### config.mk
export PLATFORM = ihp-sg13g2
export DESIGN_NAME = cc_miss_req_unit
export DESIGN_NICKNAME = d
export VERILOG_FILES = /design/src/rtl/cc_pkg.sv /design/src/rtl/cc_outstanding_cnt.sv /design/src/rtl/cc_miss_req_unit.sv
export SDC_FILE = /design/constraint.sdc
export NUM_CORES = 1
export LEC_CHECK = 0
export BUFFER_PORTS_ARGS = -buffer_cell sg13g2_buf_2
export CAP_MARGIN = 20
export CELL_PAD_IN_SITES_DETAIL_PLACEMENT = 2
export CELL_PAD_IN_SITES_GLOBAL_PLACEMENT = 2
export CORE_MARGIN = 18
export CORE_UTILIZATION = 27
export CTS_BUF_LIST = sg13g2_buf_2
export CTS_CLUSTER_SIZE = 8
export DETAILED_ROUTE_END_ITERATION = 8
export GPL_ROUTABILITY_DRIVEN = 0
export HOLD_SLACK_MARGIN = 0.12
export PLACE_DENSITY_LB_ADDON = 0.3
export SKIP_CTS_REPAIR_TIMING = 1
export SLEW_MARGIN = 20
export SYNTH_ARGS = -nofsm -noshare
export SYNTH_HDL_FRONTEND = slang
export SYNTH_SLANG_ARGS = --single-unit
### constraint.sdc
create_clock -name clk -period 1.3 [get_ports clk]
set_input_delay 0.325 -clock clk [delete_from_list [all_inputs] [get_ports clk]]
set_output_delay 0.325 -clock clk [all_outputs]
set_load 0.02 [all_outputs]
### src/rtl/cc_pkg.sv
`default_nettype none
// ============================================================================
// Package  : cc_pkg
// Purpose  : Shared types and constants for the cache-controller miss path:
//            AXI burst encodings, fixed AR burst shape (8 x 64-bit beats per
//            64 B line) and the miss-request FSM state type.
// Ports    : none (package)
// Revision : 1.0 - initial release
// ============================================================================
package cc_pkg;

   localparam logic [1:0] AXI_BURST_INCR = 2'b01;
   localparam logic [1:0] AXI_BURST_WRAP = 2'b10;

   localparam int         CC_LINE_BEATS  = 8;
   localparam logic [3:0] CC_ARLEN       = 4'd7;   // CC_LINE_BEATS - 1
   localparam logic [2:0] CC_ARSIZE      = 3'd3;   // 8 bytes per beat

   typedef enum logic [0:0] {
      ST_IDLE = 1'b0,
      ST_REQ  = 1'b1
   } miss_req_state_t;

endpackage : cc_pkg
`default_nettype wire

### src/rtl/cc_outstanding_cnt.sv
`default_nettype none
// ============================================================================
// Module   : cc_outstanding_cnt
// Purpose  : 4-bit up/down saturating counter of AR bursts issued but not yet
//            retired by their R last beat.
// Ports    : clk, rst_n (sync, active-low)
//            inc_i       - AR handshake this cycle
//            dec_i       - R last-beat handshake this cycle
//            count_o     - current outstanding count
//            below_max_o - count < MAX_OUTSTANDING (room for another burst)
// Revision : 1.0 - initial release
// ============================================================================
module cc_outstanding_cnt #(
   parameter int MAX_OUTSTANDING = 2
) (
   input  logic       clk,
   input  logic       rst_n,
   input  logic       inc_i,
   input  logic       dec_i,
   output logic [3:0] count_o,
   output logic       below_max_o
);

   localparam logic [3:0] c_MAX_CNT = 4'(MAX_OUTSTANDING);

   logic [3:0] r_count;
   logic       w_inc_ok;
   logic       w_dec_ok;

   // Saturate at both ends; a stray last beat at zero is dropped.
   assign w_inc_ok = inc_i & (r_count != 4'hF);
   assign w_dec_ok = dec_i & (r_count != 4'h0);

   always_ff @(posedge clk) begin
      if (!rst_n) begin
         r_count <= 4'd0;
      end else begin
         case ({w_inc_ok, w_dec_ok})
            2'b10:   r_count <= r_count + 4'd1;
            2'b01:   r_count <= r_count - 4'd1;
            default: r_count <= r_count;   // none, or both cancel out
         endcase
      end
   end

`ifndef SYNTHESIS
   // An R last beat with nothing outstanding means the memory side is
   // returning data nobody asked for.
   always_ff @(posedge clk) begin
      if (rst_n) begin
         assert (!(dec_i && (r_count == 4'd0)));
      end
   end
`endif

   assign count_o     = r_count;
   assign below_max_o = (r_count < c_MAX_CNT);

endmodule : cc_outstanding_cnt
`default_nettype wire

### src/rtl/cc_miss_req_unit.sv
`default_nettype none
// ============================================================================
// Module   : cc_miss_req_unit
// Purpose  : Accepts line-miss requests from the tag-compare stage, pushes the
//            full miss address into the miss-address FIFO and issues one
//            8-beat 64-bit AXI AR burst per miss. Outstanding bursts are
//            counted and retired on the R last beat.
// Config   : CC_AR_LINE_ALIGN_EN - when defined, AR is line aligned with INCR
//            bursts; otherwise beat aligned with WRAP (critical word first).
// Ports    : clk, rst_n (sync, active-low)
//            miss_req_*      - miss request handshake (valid/ready/addr)
//            mem_ar*         - AXI AR channel master
//            mem_r{valid,ready,last}_i - snooped R channel
//            miss_addr_fifo_* - miss-address FIFO push side
//            outstanding_o   - outstanding burst count
// Revision : 1.0 - initial release
// ============================================================================
module cc_miss_req_unit
   import cc_pkg::*;
#(
   parameter int         MAX_OUTSTANDING = 2,
   parameter logic [3:0] ARID            = 4'd0
) (
   input  logic        clk,
   input  logic        rst_n,
   input  logic        miss_req_valid_i,
   input  logic [31:0] miss_req_addr_i,
   output logic        miss_req_ready_o,
   output logic [3:0]  mem_arid_o,
   output logic [31:0] mem_araddr_o,
   output logic [3:0]  mem_arlen_o,
   output logic [2:0]  mem_arsize_o,
   output logic [1:0]  mem_arburst_o,
   output logic        mem_arvalid_o,
   input  logic        mem_arready_i,
   input  logic        mem_rvalid_i,
   input  logic        mem_rready_i,
   input  logic        mem_rlast_i,
   input  logic        miss_addr_fifo_full_i,
   output logic        miss_addr_fifo_wren_o,
   output logic [31:0] miss_addr_fifo_wdata_o,
   output logic [3:0]  outstanding_o
);

   miss_req_state_t r_state;
   miss_req_state_t w_state_nxt;
   logic [31:0]     r_araddr;
   logic [31:0]     w_ar_addr;
   logic [1:0]      w_arburst;
   logic            w_below_max;
   logic            w_ready;
   logic            w_accept;
   logic            w_arvalid;
   logic            w_ar_hs;
   logic            w_rlast_hs;

`ifdef CC_AR_LINE_ALIGN_EN
   assign w_ar_addr = {miss_req_addr_i[31:6], 6'b0};
   assign w_arburst = AXI_BURST_INCR;
`else
   assign w_ar_addr = {miss_req_addr_i[31:3], 3'b0};
   assign w_arburst = AXI_BURST_WRAP;
`endif

   // Ready is qualified by rst_n so nothing is accepted or pushed while the
   // block is held in reset.
   assign w_ready  = rst_n & (r_state == ST_IDLE) & ~miss_addr_fifo_full_i & w_below_max;
   assign w_accept = miss_req_valid_i & w_ready;

   always_comb begin
      w_state_nxt = r_state;
      w_arvalid   = 1'b0;
      case (r_state)
         ST_IDLE: begin
            if (w_accept) begin
               w_state_nxt = ST_REQ;
            end
         end
         ST_REQ: begin
            w_arvalid = 1'b1;
            if (mem_arready_i) begin
               w_state_nxt = ST_IDLE;
            end
         end
         default: w_state_nxt = ST_IDLE;
      endcase
   end

   always_ff @(posedge clk) begin
      if (!rst_n) begin
         r_state  <= ST_IDLE;
         r_araddr <= 32'd0;
      end else begin
         r_state <= w_state_nxt;
         if (w_accept) begin
            r_araddr <= w_ar_addr;
         end
      end
   end

   // A pending AR is abandoned immediately when reset asserts.
   assign w_ar_hs    = mem_arvalid_o & mem_arready_i;
   assign w_rlast_hs = mem_rvalid_i & mem_rready_i & mem_rlast_i;

   cc_outstanding_cnt #(
      .MAX_OUTSTANDING (MAX_OUTSTANDING)
   ) u_outstanding_cnt (
      .clk         (clk),
      .rst_n       (rst_n),
      .inc_i       (w_ar_hs),
      .dec_i       (w_rlast_hs),
      .count_o     (outstanding_o),
      .below_max_o (w_below_max)
   );

   assign miss_req_ready_o       = w_ready;
   assign miss_addr_fifo_wren_o  = w_accept;
   assign miss_addr_fifo_wdata_o = miss_req_addr_i;

   assign mem_arvalid_o = w_arvalid & rst_n;
   assign mem_araddr_o  = r_araddr;
   assign mem_arid_o    = ARID;
   assign mem_arlen_o   = CC_ARLEN;
   assign mem_arsize_o  = CC_ARSIZE;
   assign mem_arburst_o = w_arburst;

endmodule : cc_miss_req_unit
`default_nettype wire
==> out/metrics.cfg, run 1 <==
[timing]
fin_ws_ns = -0.00963
min_period_ns = 1.31
drv_slew = 0
worst_pin_slew_ns = 0.190
rsz0062_at_grt = yes
drv_fanout = 0
setup_violations = 1
slew_headroom_pct = 92.4
clock.fmax_mhz = 764
hold_viol = 0
period_share_pct = 101
skew_ns = 0.0130

[global_route]
antenna_found_initial = 0
busiest_layer = Metal2
grt.metal2_usage_pct = 14.5
grt_remaining_overflow = 0
grt_max_degree = 9
grt_util_metal3_pct = 8.24
grt_util_all_layers_pct = 5.49
grt_pass1_wl_um = 13100
grt_pass1_vias = 1776
use_metal4_pct = 0

[synthesis]
syn_inst = 204
synth_area_um2 = 3440
seq_area_frac_synth_pct = 48.4
synth.distinct_cells = 26
syn_avg_cell_area_um2 = 16.9
ys_warn_count = 1
yosys_register_bits = 34

[placed_design]
placedCellCount = 315
dp_hpwl_um = 7350
numPortBuffers = 101

[floorplan]
start_util_pct = 27.9
dieArea_um2 = 22200
io_pins = 124
fp.dieH_um = 149
floorplan.rows = 29
nWellTaps = 0
die_w_um = 149
core_area_um2 = 12300

[layout]
final_common_cell = buf_2
nets = 373
syn2layout_area_growth_pct = 34.4
num_antenna_cells = 0
final_util_pct = 37.5
layout_common_cells = buf_2 (112), tiehi (40), dfrbpq_1 (31), and2_1 (29), mux2_1 (28)
stdcell_count = 337
final_layout_size_suffix_gt1_share_pct = 37.7

[clock_tree]
cts_tree = built
cts_buffers = 9
clock_sinks = 34
clk_pin_slew_worst_paths_ns = 0.07
root_buffer = buf_2
clk_path_buf_depth = 2
ctsHtreeMaxLevel = 3
worstSkewPairLatency_ns = 0.26

[critical_path]
worstPathRequired_ns = 0.98
arrival_ns = 0.98
path_class = flip-flop to output port
endpoint_kind = output port
cp_max_fo = 7
critPathLaunchType = flip-flop

[power]
ir_drop_mv = 6.01
p_leak_nw = 487
finalPower_mw = 2.15
power_density_nw_per_um2 = 466

[outcome]
violations = setup timing
status = complete, but fails checks

[drt]
wl_um = 8940
viasPerCell = 4.64
vias = 1565
drc = 0
post_drt_wl_per_cell_um = 26.5
drt_iter0_markers = 45
ant_nets = 0
drtPass1Iterations = 4
wl_metal2_um = 5160
wl_metal4_um = 3
metal3_length_um = 3780

[flow_run]
max-cap-violations = 0

[min_path]
holdCritPathClass = input port to flip-flop

## power by group
part | switching [mW] | internal, mW
clock | 0.263 | 0.150
sequential | 0.0103 | 1.44
combinational | 0.160 | 0.126
## cells in the mapped netlist
cell,instances,area share [%]
nor3_2,1,0.47
and3_1,3,1.1
nand4_1,4,1.3
a221oi_1,3,1.3
nand2b_1,1,0.26
and2_1,29,7.7
tielo,1,0.21
inv_1,5,0.79
buf_8,3,2.1
nor2_1,9,1.9
mux2_1,28,15
buf_2,1,0.26
or3_1,2,0.74
or3_2,1,0.42
a21oi_1,2,0.53
o21ai_1,5,1.3
dfrbpq_1,34,48
nand3_1,3,0.79
buf_4,1,0.42
buf_1,53,11
mux2_2,1,0.58
nor3_1,4,1.1
nor2b_1,1,0.26
nand2_1,5,1.1
tiehi,1,0.21
nor4_1,3,0.95
## layout make-up
| cell class | instances | area [um2] |
|---|---|---|
| Clock inverter | 6 | 32.7 |
| Multi-Input combinational cell | 105 | 1260 |
| Tie cell | 50 | 363 |
| Sequential cell | 34 | 1670 |
| Clock buffer | 9 | 81.6 |
| Fill cell | 885 | 7690 |
| Timing Repair Buffer | 128 | 1180 |
| Inverter | 5 | 32.7 |
## layer usage
metal | share of wire [%] | vias up
Metal5 | 0 | -
Metal4 | 0.034 | 0
Metal3 | 42 | 2
Metal2 | 58 | 698
Metal1 | - | 865
## kinds of logic (layout without fill, tap and decap cells)
logic type / count (synthesis) / in the layout / synth area share, %
muxes: 29 / 29 / 15.4
DFF: 34 / 34 / 48.4
and+or+nand+nor: 66 / 66 / 17.9
other: 2 / 50 / 0.422
buffers and inverters: 63 / 148 / 14.7
AOI/OAI and AO/OA: 10 / 10 / 3.11
## final timing paths
| check | start | endpoint | slack [ns] | depth (start not counted) |
|---|---|---|---|---|
| max | u_outstanding_cnt.count_o[1]$_SDFFE_PN0P_ | miss_req_ready_o | -0.01 | 4 |
| min | mem_arready_i | r_state$_SDFF_PN0_ | 0.23 | 2 |
| max reg2reg | u_outstanding_cnt.count_o[3]$_SDFFE_PN0P_ | mem_araddr_o[4]$_SDFFE_PN0P_ | 0.12 | 8 |
| min reg2reg | r_state$_SDFF_PN0_ | r_state$_SDFF_PN0_ | 0.39 | 2 |
## metrics by stage
| step | setup slack [ns] | hold WS (ns) | area, um2 | TNS, ns |
|---|---|---|---|---|
| after floorplan | 0.161 | 0.326 | 3790 | 0 |
| after global placement | 0.0665 | 0.360 | 4380 | 0 |
| after detailed placement | 0.0332 | 0.368 | 4380 | 0 |
| after CTS | -0.129 | 0.213 | 4490 | -0.251 |
| after global routing | -0.112 | 0.209 | 4620 | -0.211 |
| final | -0.00963 | 0.231 | 4620 | -0.00963 |
## flip-flops by register name (all words and copies together) (netlist names)
name / cells
mem_araddr_o: 29
r_state: 1
u_outstanding_cnt.count_o: 4
## worst max-delay path, stage by stage (launching register included)
cell and delay, ns:
dfrbpq_2 0.20, buf_4 0.09, or3_2 0.21, nor4_2 0.10
buf_2 0.13
Power figures use the tool's default switching activity.
==> inputs of run 2 (changes only) <==
Settings changed: CORE_MARGIN 18 to 30, CORE_UTILIZATION 27 to 25, CTS_CLUSTER_DIAMETER from default to 200.
Clock period 1.3 ns to 1.12 ns, I/O delays scaled along.
==> run 2 against run 1 <==
The run still ends with setup timing unresolved. Non-clock buffer count increased by 1. Design area increased by 1.2%. Largest power group unchanged. Clock skew increased by 0.00066 ns. Die area increased by 42%. Highest routed layer unchanged. Final cell count increased by 0.30%. First-iteration DRC count decreased by 16%. Sequential power increased by 17%.
==> out/metrics.cfg, run 2 (same netlist as run 1, synthesis figures left out) <==
[outcome]
status = complete, but fails checks
violations = setup timing

[floorplan]
floorplan.rows = 30
core_area_um2 = 13200
io_pins = 124
die_w_um = 177
start_util_pct = 26.0
dieArea_um2 = 31400
nWellTaps = 0
fp.dieH_um = 177

[critical_path]
cp_cell_sequence = nor3_2 -> nand4_1 -> buf_4 -> buf_1 -> buf_16 -> buf_4 -> mux2_1 -> and2_1
rr_startpoint = u_outstanding_cnt.count_o[1]$_SDFFE_PN0P_
worstPathRequired_ns = 1.26
critPathLaunchType = flip-flop
r2r_slack_ns = -0.15
cp_max_fo = 5
crit_slowest_cell = dfrbpq_2
crit_top_cell = buf_4
endpoint_kind = flip-flop
crit_start = u_outstanding_cnt.count_o[1]$_SDFFE_PN0P_
arrival_ns = 1.40
cpPeakStageDelay_ns = 0.21
path_class = flip-flop to flip-flop

[layout]
final_cell_area_um2 = 4680
final_common_cell = buf_2
multi_input_area_um2 = 1260
largest_reg_flops = 29
seq_area_um2 = 1670
stdcell_count = 338
num_antenna_cells = 0
nFillCells = 956
layout_common_cells = buf_2 (112), tiehi (40), dfrbpq_1 (31), and2_1 (29), mux2_1 (28)
nets = 374
final_layout_size_suffix_gt1_share_pct = 37.6
syn2layout_area_growth_pct = 36.0

[drt]
drc = 0
drt_iter0_markers = 38
wl_um = 10400
viasPerCell = 4.62
vias = 1563
drtPass1Iterations = 4
wl_metal2_um = 5490
ant_nets = 0
post_drt_wl_per_cell_um = 30.7
metal3_length_um = 4870
wl_metal4_um = 18

[timing]
period_share_pct = 113
skew_ns = 0.0137
hold-worst-slack_ns = 0.180
min_period_ns = 1.27
rsz0062_at_grt = yes
setup_violations = 26
fin_ws_ns = -0.148
drv_slew = 0
hold_viol = 0
drv_fanout = 0
clock.fmax_mhz = 788
worst_pin_slew_ns = 0.192
slew_headroom_pct = 92.3

[placed_design]
numPortBuffers = 101
dp_slack_ns = -0.0495
placedCellCount = 319
dp_hpwl_um = 8890
postPlaceCellArea_um2 = 4430

[clock_tree]
clock_sinks = 34
clk_pin_slew_worst_paths_ns = 0.07
root_buffer = buf_2
worstSkewPairLatency_ns = 0.26
cts_tree = built
ctsHtreeMaxLevel = 3
clk_path_buf_depth = 2
cts_buffers = 9

[flow_run]
max-cap-violations = 0

[global_route]
antenna_found_initial = 0
grt_util_all_layers_pct = 4.43
grt_remaining_overflow = 0
grt_max_degree = 9
grt_pass1_wl_um = 14600
grt_pass1_vias = 1779

[power]
p_leak_nw = 542
ir_drop_mv = 10.8
power_density_nw_per_um2 = 540
finalPower_mw = 2.52

[min_path]
hp-start = mem_arready_i
holdCritPathClass = input port to flip-flop

[run 2: cell count changes in the layout (fill, tap and decap cells not counted), sizes merged]
cell  before  now
buf      137  138
[run 2: final cells by class]
type	instances	share of cell area (%)
Clock buffer	9	1.75
Timing Repair Buffer	129	26.3
Inverter	5	0.698
Multi-Input combinational cell	105	27.0
Clock inverter	6	0.698
Sequential cell	34	35.7
Tie cell	50	7.76
[run 2: critical path, delay by kind of cell, from the launching register on]
kind,cells,cell delay (ns)
muxes,1,0.14
buffers and inverters,4,0.40
and+or+nand+nor,3,0.38
DFF,1,0.21
[run 2: layer usage]
layer	part of all wire (%)	vias to the layer above	global-route usage [%]
Metal5	0	-	0
Metal4	0.17	0	0.0142
Metal3	47	4	7.35
Metal2	53	690	10.7
Metal1	-	869	-
[run 2: path summary, 6_finish.rpt]
path / depth (start not counted) / endpoint
setup / recovery: 8 / mem_araddr_o[12]$_SDFFE_PN0P_
hold / removal: 2 / r_state$_SDFF_PN0_
setup reg to reg: 8 / mem_araddr_o[12]$_SDFFE_PN0P_
hold reg to reg: 2 / u_outstanding_cnt.count_o[0]$_SDFFE_PN0P_
[run 2: where the power goes]
group	internal, mW	total, mW	switching (mW)
sequential	1.68	1.69	0.0130
clock	0.174	0.487	0.312
combinational	0.155	0.348	0.193
total	2.01	2.52	0.519
[run 2: metrics by stage]
step,utilization [%],TNS (ns)
after floorplan,-,0
after detailed placement,33.5,-0.642
after global placement,33.5,-0.296
after global routing,35.3,-6.06
after CTS,34.4,-1.33
final,35.3,-3.33
==> inputs of run 3 (changes only) <==
==> constraint.sdc (replaced) <==
create_clock -name clk -period 1.12 [get_ports clk]
set_input_delay 0.28 -clock clk [delete_from_list [all_inputs] [get_ports clk]]
set_output_delay 0.28 -clock clk [all_outputs]
set_load 0.01 [all_outputs]
==> run 3 against run 2 <==
The flow still finishes with violations (setup timing). Flip-flop and latch count unchanged. Clock-buffer cell count stayed put. Critical path type unchanged. Utilization shrank 0.055 points. Sequential share of layout area increased by 0.056 points. Largest cell class unchanged.
==> out/metrics.cfg, run 3 (same netlist as run 1, synthesis figures left out) <==
[global_route]
grt_max_degree = 9
antenna_found_initial = 0
grt_pass1_vias = 1774
grt_pass1_wl_um = 14100
grt_remaining_overflow = 0
grt_util_all_layers_pct = 4.27

[critical_path]
crit_slowest_cell = dfrbpq_2
r2r_cells = 8
worstPathRequired_ns = 1.26
r2r-end = mem_araddr_o[5]$_SDFFE_PN0P_
rr_startpoint = u_outstanding_cnt.count_o[3]$_SDFFE_PN0P_
path_class = flip-flop to flip-flop
cp_cell_sequence = nor3_2 -> nand4_1 -> buf_4 -> buf_1 -> buf_16 -> buf_4 -> mux2_1 -> and2_1
critPathLaunchType = flip-flop
arrival_ns = 1.37
worst-path-buf-inv = 4
path_delay_family = buffers and inverters
cp_max_fo = 6
cpPeakStageDelay_ns = 0.20
r2r_slack_ns = -0.12
endpoint_kind = flip-flop
crit_top_cell = buf_4

[timing]
worst_pin_slew_ns = 0.185
rsz0062_at_grt = yes
drv_fanout = 0
hold-worst-slack_ns = 0.184
fin_ws_ns = -0.118
drv_slew = 0
min_period_ns = 1.24
period_share_pct = 111
slew_headroom_pct = 92.6
setup_tns_ns = -2.65
clock.fmax_mhz = 808
setup_violations = 27
skew_ns = 0.0135
hold_viol = 0

[floorplan]
floorplan.rows = 30
start_util_pct = 26.0
io_pins = 124
die_w_um = 177
fp.dieH_um = 177
nWellTaps = 0
core_area_um2 = 13200
dieArea_um2 = 31400

[power]
power_density_nw_per_um2 = 530
finalPower_mw = 2.47
p_leak_nw = 548
ir_drop_mv = 4.81

[outcome]
status = complete, but fails checks
violations = setup timing

[placed_design]
numPortBuffers = 101
dp_slack_ns = -0.0224
placedCellCount = 320
postPlaceCellArea_um2 = 4460
dp_hpwl_um = 8740

[layout]
final_common_cell = buf_2
final_util_pct = 35.3
stdcell_count = 338
num_antenna_cells = 0
final_layout_size_suffix_gt1_share_pct = 37.0
nFillCells = 941
final_cell_area_um2 = 4670
largest_reg_flops = 29
syn2layout_area_growth_pct = 35.8
nets = 374
layout_common_cells = buf_2 (110), tiehi (40), dfrbpq_1 (31), and2_1 (29), mux2_1 (28)
multi_input_area_um2 = 1250
seq_area_um2 = 1670

[clock_tree]
ctsHtreeMaxLevel = 3
cts_tree = built
clk_pin_slew_worst_paths_ns = 0.07
clk_path_buf_depth = 2
cts_buffers = 9
clock_sinks = 34
root_buffer = buf_2
worstSkewPairLatency_ns = 0.26

[min_path]
holdCritPathClass = input port to flip-flop
hp-start = mem_arready_i
holdPathEnd = r_state$_SDFF_PN0_
min_path_cells = 2

[drt]
wl_metal2_um = 5450
drtPass1Iterations = 4
drt_iter0_markers = 67
vias = 1570
drc = 0
wl_metal4_um = 1
viasPerCell = 4.64
wl_um = 10100
metal3_length_um = 4680
ant_nets = 0
post_drt_wl_per_cell_um = 30.0

[flow_run]
max-cap-violations = 0

-- run 3: cell type report --
| cell class | count | area share [%] |
|---|---|---|
| flip-flops and latches | 34 | 35.8 |
| multi-input cells | 105 | 26.8 |
| repair buffers | 129 | 26.5 |
| tie cells | 50 | 7.77 |
| clock buffers | 9 | 1.75 |
| clock inverters | 6 | 0.700 |
| inverters | 5 | 0.700 |
-- run 3: worst max-delay path by stage --
stage / endpoint / slack (ns) / startpoint / depth (start not counted)
floorplan: miss_addr_fifo_wren_o / 0.12 / u_outstanding_cnt.count_o[2]$_SDFFE_PN0P_ / 5
CTS: miss_addr_fifo_wren_o / -0.26 / u_outstanding_cnt.count_o[1]$_SDFFE_PN0P_ / 5
global route: miss_addr_fifo_wren_o / -0.24 / u_outstanding_cnt.count_o[3]$_SDFFE_PN0P_ / 5
global placement: mem_araddr_o[13]$_SDFFE_PN0P_ / 0.0007 / miss_addr_fifo_full_i / 7
detailed placement: mem_araddr_o[15]$_SDFFE_PN0P_ / -0.02 / miss_addr_fifo_full_i / 7
finish: mem_araddr_o[5]$_SDFFE_PN0P_ / -0.12 / u_outstanding_cnt.count_o[3]$_SDFFE_PN0P_ / 8
-- run 3: layer usage --
metal   vias up  part of all wire (%)  track usage, %
Metal5        -                     0               0
Metal4        0                0.0099          0.0142
Metal3        2                    46            7.05
Metal2      698                    54            10.4
Metal1      870                     -               -
-- run 3: power breakdown --
part | internal, mW | switching (mW)
sequential | 1.68 | 0.0121
clock | 0.174 | 0.305
combinational | 0.155 | 0.149
total | 2.00 | 0.467
-- run 3: worst reg2reg max path, delay by kind of cell, from the launching register on --
kind | cells | stage delay (ns)
buffers and inverters | 4 | 0.40
DFF | 1 | 0.20
muxes | 1 | 0.14
and+or+nand+nor | 3 | 0.37
